$ cat config.mk
export PLATFORM = ihp-sg13g2
export DESIGN_NAME = mem_arbiter_flat
export DESIGN_NICKNAME = d
export VERILOG_FILES = /design/src/rtl/mem_arbiter_pkg.sv /design/src/rtl/mem_arbiter_if.sv /design/src/rtl/mem_arbiter_rr_picker.sv /design/src/rtl/mem_arbiter.sv /design/src/flat_wrapper.sv
export SDC_FILE = /design/constraint.sdc
export NUM_CORES = 1
export LEC_CHECK = 0
export BUFFER_PORTS_ARGS = -buffer_cell sg13g2_buf_2
export CAP_MARGIN = 10
export CORE_MARGIN = 20
export CORE_UTILIZATION = 40
export CTS_BUF_LIST = sg13g2_buf_16
export CTS_CLUSTER_DIAMETER = 120
export DETAILED_ROUTE_END_ITERATION = 8
export PLACE_DENSITY = 0.67
export SYNTH_ARGS = -nofsm -noshare
export SYNTH_HDL_FRONTEND = slang
export SYNTH_SLANG_ARGS = --single-unit
$ cat constraint.sdc
create_clock -name i_clk -period 2.6 [get_ports i_clk]
set_input_delay 0.52 -clock i_clk [delete_from_list [all_inputs] [get_ports i_clk]]
set_output_delay 0.52 -clock i_clk [all_outputs]
set_load 0.01 [all_outputs]
$ cat src/rtl/mem_arbiter_pkg.sv
// rtl/mem_arbiter_pkg.sv - shared constants and FSM encoding for the memory arbiter
package mem_arbiter_pkg;

    localparam int NCORES_DEF = 4;
    localparam int ADDR_W_DEF = 10;
    localparam int DATA_W_DEF = 16;
    localparam int MEM_WORDS  = 1024;

    typedef enum logic [1:0] {
        ST_IDLE   = 2'd0,
        ST_ACCESS = 2'd1,
        ST_RESP   = 2'd2
    } state_t;

endpackage

$ cat src/rtl/mem_arbiter_if.sv
// rtl/mem_arbiter_if.sv - core-side request/response bus of the memory arbiter
interface mem_arbiter_if
    import mem_arbiter_pkg::*;
#(
    parameter int NCORES = NCORES_DEF,
    parameter int ADDR_W = ADDR_W_DEF,
    parameter int DATA_W = DATA_W_DEF
);
    logic [NCORES-1:0]        req;
    logic [NCORES-1:0]        we;
    logic [NCORES*ADDR_W-1:0] addr;
    logic [NCORES*DATA_W-1:0] wdata;
    logic [NCORES-1:0]        ack;
    logic [DATA_W-1:0]        rdata;

    // cores drive requests and receive the response
    modport master (output req, we, addr, wdata, input ack, rdata);
    // the arbiter consumes requests and returns the response
    modport slave  (input req, we, addr, wdata, output ack, rdata);
endinterface

$ cat src/rtl/mem_arbiter_rr_picker.sv
// rtl/mem_arbiter_rr_picker.sv - combinational round-robin priority encoder
module rr_picker #(
    parameter int NCORES = 4,
    parameter int PTR_W  = (NCORES > 1) ? $clog2(NCORES) : 1
) (
    input  logic [NCORES-1:0] i_req,
    input  logic [PTR_W-1:0]  i_ptr,
    output logic              o_any,
    output logic [PTR_W-1:0]  o_idx
);
    int               w_cand;
    logic [PTR_W-1:0] w_cidx;

    // scan from farthest to nearest so the first set bit at/after i_ptr wins
    always_comb begin
        o_any  = 1'b0;
        o_idx  = '0;
        w_cand = 0;
        w_cidx = '0;
        for (int k = NCORES - 1; k >= 0; k--) begin
            w_cand = int'(i_ptr) + k;
            if (w_cand >= NCORES) begin
                w_cand = w_cand - NCORES;
            end
            w_cidx = PTR_W'(w_cand);
            if (i_req[w_cidx]) begin
                o_any = 1'b1;
                o_idx = w_cidx;
            end
        end
    end
endmodule

$ cat src/rtl/mem_arbiter.sv
// rtl/mem_arbiter.sv - round-robin arbiter serialising core loads/stores onto one memory port
module mem_arbiter
    import mem_arbiter_pkg::*;
#(
    parameter int NCORES = NCORES_DEF,
    parameter int ADDR_W = ADDR_W_DEF,
    parameter int DATA_W = DATA_W_DEF
) (
    input  logic              i_clk,
    input  logic              i_reset,
    mem_arbiter_if.slave      bus,
    output logic [ADDR_W-1:0] o_mem_addr,
    output logic              o_mem_we,
    output logic [DATA_W-1:0] o_mem_wdata,
    input  logic [DATA_W-1:0] i_mem_rdata
);
    localparam int PTR_W = (NCORES > 1) ? $clog2(NCORES) : 1;

    state_t            r_state;
    state_t            w_next_state;
    logic [PTR_W-1:0]  r_ptr;
    logic [PTR_W-1:0]  r_sel;
    logic              r_lwe;
    logic [NCORES-1:0] r_ack;
    logic [DATA_W-1:0] r_rdata;
    logic [ADDR_W-1:0] r_mem_addr;
    logic [DATA_W-1:0] r_mem_wdata;

    logic              w_any;
    logic [PTR_W-1:0]  w_win;
    logic [ADDR_W-1:0] w_addr_sel;
    logic [DATA_W-1:0] w_wdata_sel;
    logic              w_mem_we;

    rr_picker #(.NCORES(NCORES), .PTR_W(PTR_W)) u_picker (
        .i_req (bus.req),
        .i_ptr (r_ptr),
        .o_any (w_any),
        .o_idx (w_win)
    );

    assign w_addr_sel  = bus.addr[int'(w_win) * ADDR_W +: ADDR_W];
    assign w_wdata_sel = bus.wdata[int'(w_win) * DATA_W +: DATA_W];

    // state register
    always_ff @(posedge i_clk) begin
        if (i_reset) begin
            r_state <= ST_IDLE;
        end else begin
            r_state <= w_next_state;
        end
    end

    // next state and the memory write strobe; the strobe is killed by reset so
    // a store caught mid-transaction never reaches memory
    always_comb begin
        w_next_state = r_state;
        w_mem_we     = 1'b0;
        case (r_state)
            ST_IDLE: begin
                if (w_any) begin
                    w_next_state = ST_ACCESS;
                end
            end
            ST_ACCESS: begin
                w_mem_we     = r_lwe & ~i_reset;
                w_next_state = ST_RESP;
            end
            ST_RESP: begin
                w_next_state = ST_IDLE;
            end
            default: begin
                w_next_state = ST_IDLE;
            end
        endcase
    end

    // winner latch in IDLE; response and pointer update in ACCESS
    always_ff @(posedge i_clk) begin
        if (i_reset) begin
            r_ptr       <= '0;
            r_sel       <= '0;
            r_lwe       <= 1'b0;
            r_ack       <= '0;
            r_rdata     <= '0;
            r_mem_addr  <= '0;
            r_mem_wdata <= '0;
        end else begin
            r_ack <= '0;
            case (r_state)
                ST_IDLE: begin
                    if (w_any) begin
                        r_sel       <= w_win;
                        r_mem_addr  <= w_addr_sel;
                        r_mem_wdata <= w_wdata_sel;
                        r_lwe       <= bus.we[w_win];
                    end
                end
                ST_ACCESS: begin
                    r_rdata <= r_lwe ? r_mem_wdata : i_mem_rdata;
                    r_ack   <= NCORES'(1) << r_sel;
                    r_ptr   <= (r_sel == PTR_W'(NCORES - 1)) ? '0 : r_sel + 1'b1;
                end
                default: begin
                end
            endcase
        end
    end

    assign bus.ack     = r_ack;
    assign bus.rdata   = r_rdata;
    assign o_mem_addr  = r_mem_addr;
    assign o_mem_we    = w_mem_we;
    assign o_mem_wdata = r_mem_wdata;
endmodule

$ cat src/flat_wrapper.sv
// flat-port wrapper written by rule: the top's interface ports become plain ports
module mem_arbiter_flat import mem_arbiter_pkg::*;
#(
    parameter int NCORES = NCORES_DEF,
    parameter int ADDR_W = ADDR_W_DEF,
    parameter int DATA_W = DATA_W_DEF
)
  (i_clk, i_reset, o_mem_addr, o_mem_we, o_mem_wdata, i_mem_rdata, bus_req, bus_we, bus_addr, bus_wdata, bus_ack, bus_rdata);
  mem_arbiter_if #(.NCORES(NCORES), .ADDR_W(ADDR_W), .DATA_W(DATA_W)) bus_i ();
  input  logic i_clk;
  input  logic i_reset;
  output logic [ADDR_W-1:0] o_mem_addr;
  output logic o_mem_we;
  output logic [DATA_W-1:0] o_mem_wdata;
  input  logic [DATA_W-1:0] i_mem_rdata;
  input wire logic [$bits(bus_i.req)-1:0] bus_req;
  input wire logic [$bits(bus_i.we)-1:0] bus_we;
  input wire logic [$bits(bus_i.addr)-1:0] bus_addr;
  input wire logic [$bits(bus_i.wdata)-1:0] bus_wdata;
  output wire logic [$bits(bus_i.ack)-1:0] bus_ack;
  output wire logic [$bits(bus_i.rdata)-1:0] bus_rdata;
  assign bus_i.req = bus_req;
  assign bus_i.we = bus_we;
  assign bus_i.addr = bus_addr;
  assign bus_i.wdata = bus_wdata;
  assign bus_ack = bus_i.ack;
  assign bus_rdata = bus_i.rdata;
  mem_arbiter #(.NCORES(NCORES), .ADDR_W(ADDR_W), .DATA_W(DATA_W)) u_core (.i_clk(i_clk), .i_reset(i_reset), .bus(bus_i), .o_mem_addr(o_mem_addr), .o_mem_we(o_mem_we), .o_mem_wdata(o_mem_wdata), .i_mem_rdata(i_mem_rdata));
endmodule
==> results of run 1 <==
==> placed cells by master (no fill, tap or decap), drive strengths merged <==
cell and instances:
nand3b 27, or3 1, nor2b 5, xnor2 1, a21oi 63, and2 3
nor3 1, and3 28, nand2b 21, nor2 22, tiehi 53, inv 38
nand3 30, buf 252, o21ai 55, nand2 46, a221oi 30, a22oi 1
nor4 4, or4 1, dfrbpq 53
==> per-stage QoR <==
step	std cells	hold WS, ns	power [uW]	util (%)
finish	735	0.301	2440	52.4
global route	735	0.322	2540	52.4
CTS	735	0.304	2460	52.4
detailed placement	723	0.297	1700	49.9
global placement	723	0.292	1680	49.9
floorplan	533	0.291	1580	-
==> registers in the layout, summed over array words and instances, names as in the netlist <==
name and cells:
u_core.o_mem_wdata 16, u_core.r_ptr 2, u_core.bus.ack 4, u_core.bus.rdata 16, u_core.r_sel 2, u_core.r_state 2
u_core.o_mem_addr 10, u_core.r_lwe 1
==> final timing paths <==
| kind | endpoint | slack, ns | cells after the start |
|---|---|---|---|
| worst max-delay path | u_core.o_mem_wdata[7] | 0.64 | 10 |
| worst min-delay path | u_core.bus.rdata[3] | 0.30 | 2 |
| worst max register to register | u_core.o_mem_wdata[7] | 0.84 | 9 |
| worst min register to register | u_core.bus.rdata[3] | 0.30 | 2 |
==> layout make-up <==
| cell class | instances | area, um^2 |
|---|---|---|
| clock buffer | 9 | 408 |
| sequential | 53 | 2600 |
| clock inverter | 3 | 16.3 |
| timing repair buffer | 243 | 2090 |
| multi-input combinational | 339 | 3350 |
| inverter | 35 | 205 |
| tie | 53 | 385 |
| fill | 1045 | 8230 |
==> cell families (layout without fill, tap and decap cells) <==
| group | after synthesis | count (layout) |
|---|---|---|
| xor gates and xnor gates | 1 | 1 |
| DFF | 53 | 53 |
| other | 1 | 53 |
| buffers and inverters | 88 | 290 |
| AOI/OAI and AO/OA | 149 | 149 |
| and+or+nand+nor | 189 | 189 |
==> layer usage <==
layer | vias to the layer above | share of wire [%] | GRT usage, %
Metal5 | - | 0 | 0
Metal4 | 0 | 2.6 | 0.103
Metal3 | 107 | 47 | 14.2
Metal2 | 1805 | 50 | 20.7
Metal1 | 2182 | - | -
==> power groups by stage <==
stage	combinational (uW)	sequential, uW	clock [uW]
detailed placement	434	1270	0
floorplan	319	1260	0
global placement	422	1260	0
finish	434	1260	750
CTS	435	1260	764
global route	482	1260	790
==> synthesized netlist by cell type (all sizes together) <==
library cell	n	share of area, %
nand3	30	3.8
and2	3	0.38
a21oi	63	7.9
nor3	1	0.13
dfrbpq	53	36
nor2	22	2.2
or3	1	0.20
tiehi	1	0.10
nand2	46	4.6
nor2b	5	0.68
a221oi	30	6.0
nand3b	27	4.7
or4	1	0.23
buf	53	15
nor4	4	0.60
a22oi	1	0.15
nand2b	21	2.6
and3	28	4.9
inv	35	2.8
xnor2	1	0.20
o21ai	55	6.9
==> tightest hold or removal path, cell delays in order (launching register included) <==
cell             delay (ns)
sg13g2_dfrbpq_1        0.17
sg13g2_a21oi_1         0.06
sg13g2_nor2_1          0.03
==> reports/qor.json, run 1 <==
{
  "clkLatencyLatePin": {"value": 0.16, "unit": "ns"},
  "post_drt_wl_per_cell": {"value": 26.7, "unit": "um"},
  "power_report.internal_total": {"value": 1920, "unit": "uW"},
  "fin_skew": {"value": 0.00213, "unit": "ns"},
  "critical_path.endpoint_type": {"value": "register"},
  "critPathMaxStageDelay": {"value": 0.23, "unit": "ns"},
  "final_total_negative_setup_slack": {"value": 0, "unit": "ns"},
  "cap_viol_max_count": {"value": 0},
  "ys_seq_area_share": {"value": 35.8, "unit": "%"},
  "crit_arrival": {"value": 2.00, "unit": "ns"},
  "number_of_antenna_violations_at_the_first_check_in_global_routing": {"value": 0},
  "gp_congestion": {"value": 0.611},
  "syn-cell-area": {"value": 7240, "unit": "um^2"},
  "p_sw_share": {"value": 21.5, "unit": "%"},
  "timing.final.ws_setup": {"value": 0.636, "unit": "ns"},
  "detail_route.wirelength": {"value": 19.6, "unit": "mm"},
  "switching_power": {"value": 524, "unit": "uW"},
  "vdd_ir_drop_max": {"value": 5.21, "unit": "mV"},
  "avgViaCountPerCell": {"value": 5.57},
  "worst-slew-pin-transition": {"value": 0.665, "unit": "ns"},
  "synthesis.area_per_instance": {"value": 15.1, "unit": "um^2"},
  "synth_xor_area_share": {"value": 0.200, "unit": "%"},
  "grt_first_pass_wirelength": {"value": 29.6, "unit": "mm"},
  "run_status": {"value": "finished clean"},
  "powerDensity": {"value": 270, "unit": "nW/um^2"},
  "cts_sinks": {"value": 53},
  "clock-root-buffer": {"value": "sg13g2_buf_16"},
  "grt_start_max_net_pins": {"value": 9},
  "synth-warning-count": {"value": 1},
  "fanout_violations": {"value": 0},
  "metal4_wirelength": {"value": 511, "unit": "um"},
  "boundaryPins": {"value": 177},
  "worst_setup_hold_path_clk_slew": {"value": 0.02, "unit": "ns"},
  "rr_startpoint": {"value": "u_core.r_ptr[1]"},
  "min_period": {"value": 1.96, "unit": "ns"},
  "core-area": {"value": 17300, "unit": "um^2"},
  "worstPathRequired": {"value": 2.63, "unit": "ns"},
  "standby_leakage_power": {"value": 0.560, "unit": "uW"},
  "synth.ff_latch_count": {"value": 53},
  "fmaxAchievable": {"value": 0.509, "unit": "GHz"},
  "timing_max_transition_violations_final": {"value": 0},
  "area_growth_syn_to_layout": {"value": 24.8, "unit": "%"},
  "post_cts.resized_instances": {"value": 0},
  "fin_area": {"value": 9040, "unit": "um^2"},
  "worst_path_most_repeated_cell": {"value": "sg13g2_buf_1"},
  "post_synth_inst_count": {"value": 481},
  "critical_path.top_delay_family": {"value": "buffers and inverters"},
  "tritoncts_clock_tree": {"value": "built"},
  "first_global_vias": {"value": 4280},
  "timing_worst_setup_path_type": {"value": "in2reg"},
  "hold_viol_final": {"value": 0},
  "cts_made_buffers": {"value": 9},
  "clk_path_buf_depth": {"value": 2},
  "setup_violations": {"value": 0},
  "taps": {"value": 0},
  "synth_compound_area_share": {"value": 20.9, "unit": "%"},
  "fraction_of_the_mapped_netlist_area_in_simple_logic_gates": {"value": 25.1, "unit": "%"},
  "floorplan.initialDensity": {"value": 41.9, "unit": "%"},
  "max-slew-margin-rel": {"value": 73.5, "unit": "%"},
  "yosys.cell_types.count": {"value": 28},
  "grt_usage": {"value": 8.56, "unit": "%"},
  "placedInstanceArea": {"value": 8620, "unit": "um^2"},
  "detailedPlace.worstSlack": {"value": 0.499, "unit": "ns"},
  "globalRoute.totalOverflow": {"value": 0},
  "synth_mux_area_share": {"value": 0, "unit": "%"},
  "cts.hold.buffers_added": {"value": 0},
  "rows": {"value": 34},
  "type_of_element_launching_the_critical_path": {"value": "input pin"},
  "postRouteAntennaNets": {"value": 0},
  "die-area": {"value": 30500, "unit": "um^2"},
  "power_frac_seq": {"value": 51.5, "unit": "%"},
  "dr.pass1.iters": {"value": 4},
  "portBuffers": {"value": 176},
  "critical_path_buf_inv_count": {"value": 5},
  "starting_drc_count_in_detailed_routing": {"value": 187},
  "wl_metal2": {"value": 9.87, "unit": "mm"},
  "metal3RoutedLength": {"value": 9.26, "unit": "mm"},
  "grt_setup_unrepaired": {"value": "no"},
  "detailroute.via_count": {"value": 4094},
  "clkPwrFrac": {"value": 30.7, "unit": "%"},
  "post_route_fraction_of_the_period_consumed_by_the_critical_path": {"value": 75.6, "unit": "%"},
  "die_w": {"value": 175, "unit": "um"},
  "critical_path.max_fanout": {"value": 8},
  "hp-start": {"value": "u_core.bus.rdata[3]"},
  "combinationalPowerShare": {"value": 17.8, "unit": "%"},
  "startpoint": {"value": "bus_req[0]"},
  "post_route_cells_drive_above_1_share": {"value": 26.1, "unit": "%"},
  "path_cells": {"value": "buf_2, nor2b_2, a221oi_1, buf_1, buf_1, buf_1, buf_1, a21oi_1, o21ai_1, nand3b_1"},
  "finalNetCount": {"value": 864},
  "cts_setup_buffers": {"value": 0},
  "synth_comb_area_leader": {"value": "simple AND/OR/NAND/NOR gates"},
  "die-height": {"value": 175, "unit": "um"},
  "holdCritPathClass": {"value": "reg2reg"},
  "n_antenna_cell": {"value": 0},
  "hpwl": {"value": 17.0, "unit": "mm"},
  "h-tree-depth": {"value": 3},
  "detail_route.drc_violations": {"value": 0},
  "library_cell_contributing_the_largest_single_delay_on_the_critical_path": {"value": "sg13g2_a221oi_1"}
}
Power figures use the tool's default switching activity.
==> run 2: changes to the inputs <==
==> constraint.sdc (replaced) <==
create_clock -name i_clk -period 2 [get_ports i_clk]
set_input_delay 0.4 -clock i_clk [delete_from_list [all_inputs] [get_ports i_clk]]
set_output_delay 0.4 -clock i_clk [all_outputs]
set_load 0.01 [all_outputs]
==> run 2 against run 1 <==
Against the previous run:
- routed wire length down 2.8%
- register-to-register slack worse by 0.38 ns
- design area up 0.82%
- largest cell class unchanged
- non-clock buffer count up 5
- clock skew up 0.00059 ns
- die area unchanged
- flip-flop and latch count unchanged
- worst hold slack worse by 0.0011 ns
- clock power up 31%
- count of clock-buffer cells in the layout unchanged
- critical path depth down 2
==> reports/qor.json, run 2 (synthesis gave the netlist of run 1 again) <==
{
  "run_status": {"value": "finished clean"},
  "metal4_wirelength": {"value": 491, "unit": "um"},
  "grt_usage": {"value": 8.35, "unit": "%"},
  "boundaryPins": {"value": 177},
  "post_route_fraction_of_the_period_consumed_by_the_critical_path": {"value": 78.4, "unit": "%"},
  "standby_leakage_power": {"value": 0.554, "unit": "uW"},
  "max-slew-margin-rel": {"value": 85.1, "unit": "%"},
  "grt_setup_unrepaired": {"value": "no"},
  "detailroute.via_count": {"value": 4051},
  "die-height": {"value": 175, "unit": "um"},
  "cts.hold.buffers_added": {"value": 0},
  "avgViaCountPerCell": {"value": 5.47},
  "globalRoute.totalOverflow": {"value": 0},
  "worst_setup_hold_path_clk_slew": {"value": 0.02, "unit": "ns"},
  "fanout_violations": {"value": 0},
  "holdCritPathClass": {"value": "reg2reg"},
  "taps": {"value": 0},
  "fmaxAchievable": {"value": 0.638, "unit": "GHz"},
  "hpwl": {"value": 16.4, "unit": "mm"},
  "tritoncts_clock_tree": {"value": "built"},
  "post_cts.resized_instances": {"value": 0},
  "crit_arrival": {"value": 1.61, "unit": "ns"},
  "portBuffers": {"value": 176},
  "first_global_vias": {"value": 4293},
  "gp_congestion": {"value": 0.604},
  "die_w": {"value": 175, "unit": "um"},
  "grt_start_max_net_pins": {"value": 9},
  "postRouteAntennaNets": {"value": 0},
  "wl_metal2": {"value": 9.16, "unit": "mm"},
  "detail_route.wirelength": {"value": 19.1, "unit": "mm"},
  "cts_made_buffers": {"value": 9},
  "fin_skew": {"value": 0.00272, "unit": "ns"},
  "worst_r2r_path_depth": {"value": 7},
  "timing_worst_setup_path_type": {"value": "in2reg"},
  "setup_violations": {"value": 0},
  "post_drt_wl_per_cell": {"value": 25.8, "unit": "um"},
  "post_route_cells_drive_above_1_share": {"value": 26.6, "unit": "%"},
  "worst-slew-pin-transition": {"value": 0.374, "unit": "ns"},
  "grt_first_pass_wirelength": {"value": 28.8, "unit": "mm"},
  "cts_sinks": {"value": 53},
  "timing_max_transition_violations_final": {"value": 0},
  "number_of_antenna_violations_at_the_first_check_in_global_routing": {"value": 0},
  "core-area": {"value": 17300, "unit": "um^2"},
  "powerDensity": {"value": 349, "unit": "nW/um^2"},
  "min_path_cells": {"value": 2},
  "h-tree-depth": {"value": 3},
  "placed_instances": {"value": 728},
  "mostFrequentLayoutCells": {"value": "sg13g2_buf_2, sg13g2_buf_1, sg13g2_a21oi_1"},
  "n_antenna_cell": {"value": 0},
  "rows": {"value": 34},
  "finalNetCount": {"value": 869},
  "cts_setup_buffers": {"value": 0},
  "worstPathRequired": {"value": 2.04, "unit": "ns"},
  "critical_path.max_fanout": {"value": 8},
  "floorplan.initialDensity": {"value": 41.9, "unit": "%"},
  "type_of_element_launching_the_critical_path": {"value": "input pin"},
  "clk_path_buf_depth": {"value": 2},
  "min_period": {"value": 1.57, "unit": "ns"},
  "detail_route.drc_violations": {"value": 0},
  "die-area": {"value": 30500, "unit": "um^2"},
  "layout.cells.non_filler": {"value": 740},
  "hold_viol_final": {"value": 0},
  "cap_viol_max_count": {"value": 0},
  "starting_drc_count_in_detailed_routing": {"value": 150},
  "area_growth_syn_to_layout": {"value": 25.9, "unit": "%"},
  "layout.cells.most_common": {"value": "sg13g2_buf_2"},
  "metal3RoutedLength": {"value": 9.44, "unit": "mm"},
  "clkLatencyLatePin": {"value": 0.16, "unit": "ns"},
  "dr.pass1.iters": {"value": 4},
  "clock-root-buffer": {"value": "sg13g2_buf_16"},
  "critical_path.endpoint_type": {"value": "register"},
  "vdd_ir_drop_max": {"value": 9.89, "unit": "mV"},
  "final_total_negative_setup_slack": {"value": 0, "unit": "ns"}
}
## run 2: path summary, 6_finish.rpt
check,startpoint,endpoint,slack [ns]
min reg2reg,u_core.bus.rdata[8],u_core.bus.rdata[8],0.30
max,bus_req[3],u_core.o_mem_wdata[7],0.43
min,u_core.bus.rdata[8],u_core.bus.rdata[8],0.30
max reg2reg,u_core.r_ptr[1],u_core.o_mem_wdata[7],0.46
## run 2: per-stage QoR
stage                     setup WS [ns]  total power [uW]  cell area (um^2)  util, %  hold WS [ns]
after global placement            0.314              2200              8690     50.3         0.293
after floorplan                   0.708              2060              7620        -         0.291
after global routing              0.314              3310              9120     52.8         0.318
final                             0.432              3180              9120     52.8         0.300
after CTS                         0.458              3200              9120     52.8         0.302
after detailed placement          0.277              2210              8690     50.3         0.296
## run 2: power breakdown
| group | switching [uW] | internal, uW |
|---|---|---|
| Clock | 320 | 659 |
| Combinational | 305 | 261 |
| Sequential | 54.6 | 1580 |
## run 2: final cells by class
type | count | area [um^2]
clock buffer | 9 | 408
clock inverter | 3 | 16.3
fill | 1048 | 8160
inverter | 35 | 205
multi-input combinational | 339 | 3350
sequential | 53 | 2600
tie | 53 | 385
timing repair buffer | 248 | 2160
## run 2: worst max-delay path, cell delays in order
cell	delay, ns
sg13g2_buf_2	0.11
sg13g2_nor2b_1	0.05
sg13g2_a22oi_1	0.28
sg13g2_buf_1	0.25
sg13g2_buf_1	0.18
sg13g2_a21oi_1	0.12
sg13g2_o21ai_1	0.12
sg13g2_nand3b_1	0.10
## run 2: layer usage
layer   GRT usage (%)  vias to the layer above  share of wire [%]
Metal3           14.6                       75                 49
Metal4              0                        0                2.6
Metal2           19.3                     1795                 48
Metal5              0                        -                  0
Metal1              -                     2181                  -
==> run 3: changes to the inputs <==
==> constraint.sdc (replaced) <==
create_clock -name i_clk -period 1.55 [get_ports i_clk]
set_input_delay 0.31 -clock i_clk [delete_from_list [all_inputs] [get_ports i_clk]]
set_output_delay 0.31 -clock i_clk [all_outputs]
set_load 0.01 [all_outputs]
==> run 3 against run 2 <==
Against the previous run:
- first-iteration DRC count is 73% higher
- flip-flop and latch count stayed put
- critical path depth stayed put
- critical endpoint is now u_core.o_mem_wdata[6]
==> reports/qor.json, run 3 (synthesis gave the netlist of run 1 again) <==
{
  "grt_usage": {"value": 8.56, "unit": "%"},
  "worstPathRequired": {"value": 1.58, "unit": "ns"},
  "floorplan.initialDensity": {"value": 41.9, "unit": "%"},
  "timing_max_transition_violations_final": {"value": 0},
  "taps": {"value": 0},
  "final_total_negative_setup_slack": {"value": 0, "unit": "ns"},
  "post_route_cells_drive_above_1_share": {"value": 28.3, "unit": "%"},
  "vdd_ir_drop_max": {"value": 12.9, "unit": "mV"},
  "switching_power": {"value": 882, "unit": "uW"},
  "core-area": {"value": 17300, "unit": "um^2"},
  "n_antenna_cell": {"value": 0},
  "power_report.internal_total": {"value": 3250, "unit": "uW"},
  "cap_viol_max_count": {"value": 0},
  "timing_worst_setup_path_type": {"value": "reg2reg"},
  "boundaryPins": {"value": 177},
  "detailroute.via_count": {"value": 4150},
  "post_cts.resized_instances": {"value": 0},
  "detail_route.wirelength": {"value": 19.7, "unit": "mm"},
  "fin_skew": {"value": 0.00339, "unit": "ns"},
  "cts.hold.buffers_added": {"value": 0},
  "area_growth_syn_to_layout": {"value": 27.9, "unit": "%"},
  "grt_start_max_net_pins": {"value": 9},
  "combinationalPowerShare": {"value": 18.6, "unit": "%"},
  "critical_path.max_fanout": {"value": 8},
  "post_route_fraction_of_the_period_consumed_by_the_critical_path": {"value": 90.6, "unit": "%"},
  "timing.final.ws_setup": {"value": 0.146, "unit": "ns"},
  "holdCritPathClass": {"value": "reg2reg"},
  "min_period": {"value": 1.40, "unit": "ns"},
  "library_cell_contributing_the_largest_single_delay_on_the_critical_path": {"value": "sg13g2_dfrbpq_1"},
  "h-tree-depth": {"value": 3},
  "crit_path_capture": {"value": "u_core.o_mem_wdata[6]"},
  "rows": {"value": 34},
  "critPathMaxStageDelay": {"value": 0.27, "unit": "ns"},
  "worst_path_most_repeated_cell": {"value": "sg13g2_buf_1"},
  "path_cells": {"value": "nor2b_1, a22oi_1, buf_8, buf_1, buf_1, and3_1, o21ai_1, nand3b_1"},
  "placed_instances": {"value": 734},
  "tritoncts_clock_tree": {"value": "built"},
  "critical_path.endpoint_type": {"value": "register"},
  "worst-slew-pin-transition": {"value": 0.332, "unit": "ns"},
  "crit_arrival": {"value": 1.44, "unit": "ns"},
  "portBuffers": {"value": 176},
  "clk_path_buf_depth": {"value": 2},
  "post_drt_wl_per_cell": {"value": 26.3, "unit": "um"},
  "cts_made_buffers": {"value": 9},
  "hold_viol_final": {"value": 0},
  "cts_setup_buffers": {"value": 0},
  "cts_sinks": {"value": 53},
  "setup_violations": {"value": 0},
  "grt_setup_unrepaired": {"value": "no"},
  "max-slew-margin-rel": {"value": 86.7, "unit": "%"},
  "startpoint": {"value": "u_core.r_ptr[1]"},
  "rr_startpoint": {"value": "u_core.r_ptr[1]"},
  "dr.pass1.iters": {"value": 4},
  "power_frac_seq": {"value": 51.0, "unit": "%"},
  "detail_route.drc_violations": {"value": 0},
  "die_w": {"value": 175, "unit": "um"},
  "fmaxAchievable": {"value": 0.712, "unit": "GHz"},
  "clkPwrFrac": {"value": 30.4, "unit": "%"},
  "fanout_violations": {"value": 0},
  "layout.cells.most_common": {"value": "sg13g2_buf_2"},
  "worst_setup_hold_path_clk_slew": {"value": 0.02, "unit": "ns"},
  "grt_first_pass_wirelength": {"value": 29.9, "unit": "mm"},
  "mostFrequentLayoutCells": {"value": "sg13g2_buf_2, sg13g2_a21oi_1, sg13g2_buf_1"},
  "number_of_antenna_violations_at_the_first_check_in_global_routing": {"value": 0},
  "clkLatencyLatePin": {"value": 0.16, "unit": "ns"},
  "starting_drc_count_in_detailed_routing": {"value": 259},
  "standby_leakage_power": {"value": 0.545, "unit": "uW"},
  "p_sw_share": {"value": 21.3, "unit": "%"},
  "first_global_vias": {"value": 4427},
  "timing.reg2reg.setup_slack": {"value": 0.15, "unit": "ns"},
  "r2r_endpoint": {"value": "u_core.o_mem_wdata[6]"},
  "type_of_element_launching_the_critical_path": {"value": "register"},
  "hpwl": {"value": 16.6, "unit": "mm"},
  "layout.cells.non_filler": {"value": 746},
  "worst_r2r_path_depth": {"value": 8},
  "die-height": {"value": 175, "unit": "um"},
  "postRouteAntennaNets": {"value": 0},
  "finalNetCount": {"value": 875},
  "die-area": {"value": 30500, "unit": "um^2"},
  "detailedPlace.worstSlack": {"value": 0.0184, "unit": "ns"},
  "globalRoute.totalOverflow": {"value": 0},
  "powerDensity": {"value": 446, "unit": "nW/um^2"},
  "run_status": {"value": "finished clean"},
  "clock-root-buffer": {"value": "sg13g2_buf_16"},
  "gp_congestion": {"value": 0.609},
  "avgViaCountPerCell": {"value": 5.56}
}
[run 3: cell types whose count changed in the layout (fill, tap and decap cells not counted), sizes merged]
cell	change
buf	+6
[run 3: critical path, delay by kind of cell (launching register included)]
kind	cells	cell delay, ns
and+or+nand+nor	3	0.38
buffers and inverters	3	0.38
DFF	1	0.27
AOI/OAI and AO/OA	2	0.23
[run 3: worst min path at each step]
stage                                    start  cells past startpoint  slack, ns                   end
final                      u_core.bus.rdata[7]                      2       0.30   u_core.bus.rdata[7]
after global routing                   i_reset                      2       0.32       u_core.r_sel[0]
after CTS                 u_core.bus.rdata[14]                      2       0.31  u_core.bus.rdata[14]
after detailed placement   u_core.bus.rdata[7]                      2       0.30   u_core.bus.rdata[7]
after global placement     u_core.bus.rdata[1]                      2       0.29   u_core.bus.rdata[1]
after floorplan                u_core.r_sel[1]                      1       0.29     u_core.bus.ack[0]
[run 3: layer usage]
metal	GRT usage [%]	vias up	routed length [um]
Metal1	-	2201	-
Metal2	19.7	1848	9600
Metal3	14.9	101	9530
Metal4	0.118	0	526
Metal5	0	-	0
[run 3: through the flow]
stage                     hold WS, ns  power, uW  util, %  area (um^2)
after global routing            0.322       4300     53.6         9260
after detailed placement        0.299       2890     51.2         8840
after global placement          0.294       2870     51.2         8840
final                           0.303       4130     53.6         9260
after CTS                       0.307       4160     53.6         9260
after floorplan                 0.291       2650        -         7620
[run 3: power groups by stage]
stage / clock network [uW] / logic [uW] / registers, uW
2_1_floorplan: 0 / 535 / 2120
5_1_grt: 1330 / 854 / 2120
3_3_place_gp: 0 / 748 / 2120
4_1_cts: 1280 / 769 / 2110
3_5_place_dp: 0 / 766 / 2130
6_report: 1260 / 769 / 2110
[run 3: cell type report]
type | instances | area [um^2]
tie | 53 | 385
sequential | 53 | 2600
clock buffer | 9 | 408
clock inverter | 3 | 16.3
multi-input combinational | 339 | 3350
timing repair buffer | 254 | 2310
fill | 1052 | 8010
inverter | 35 | 205
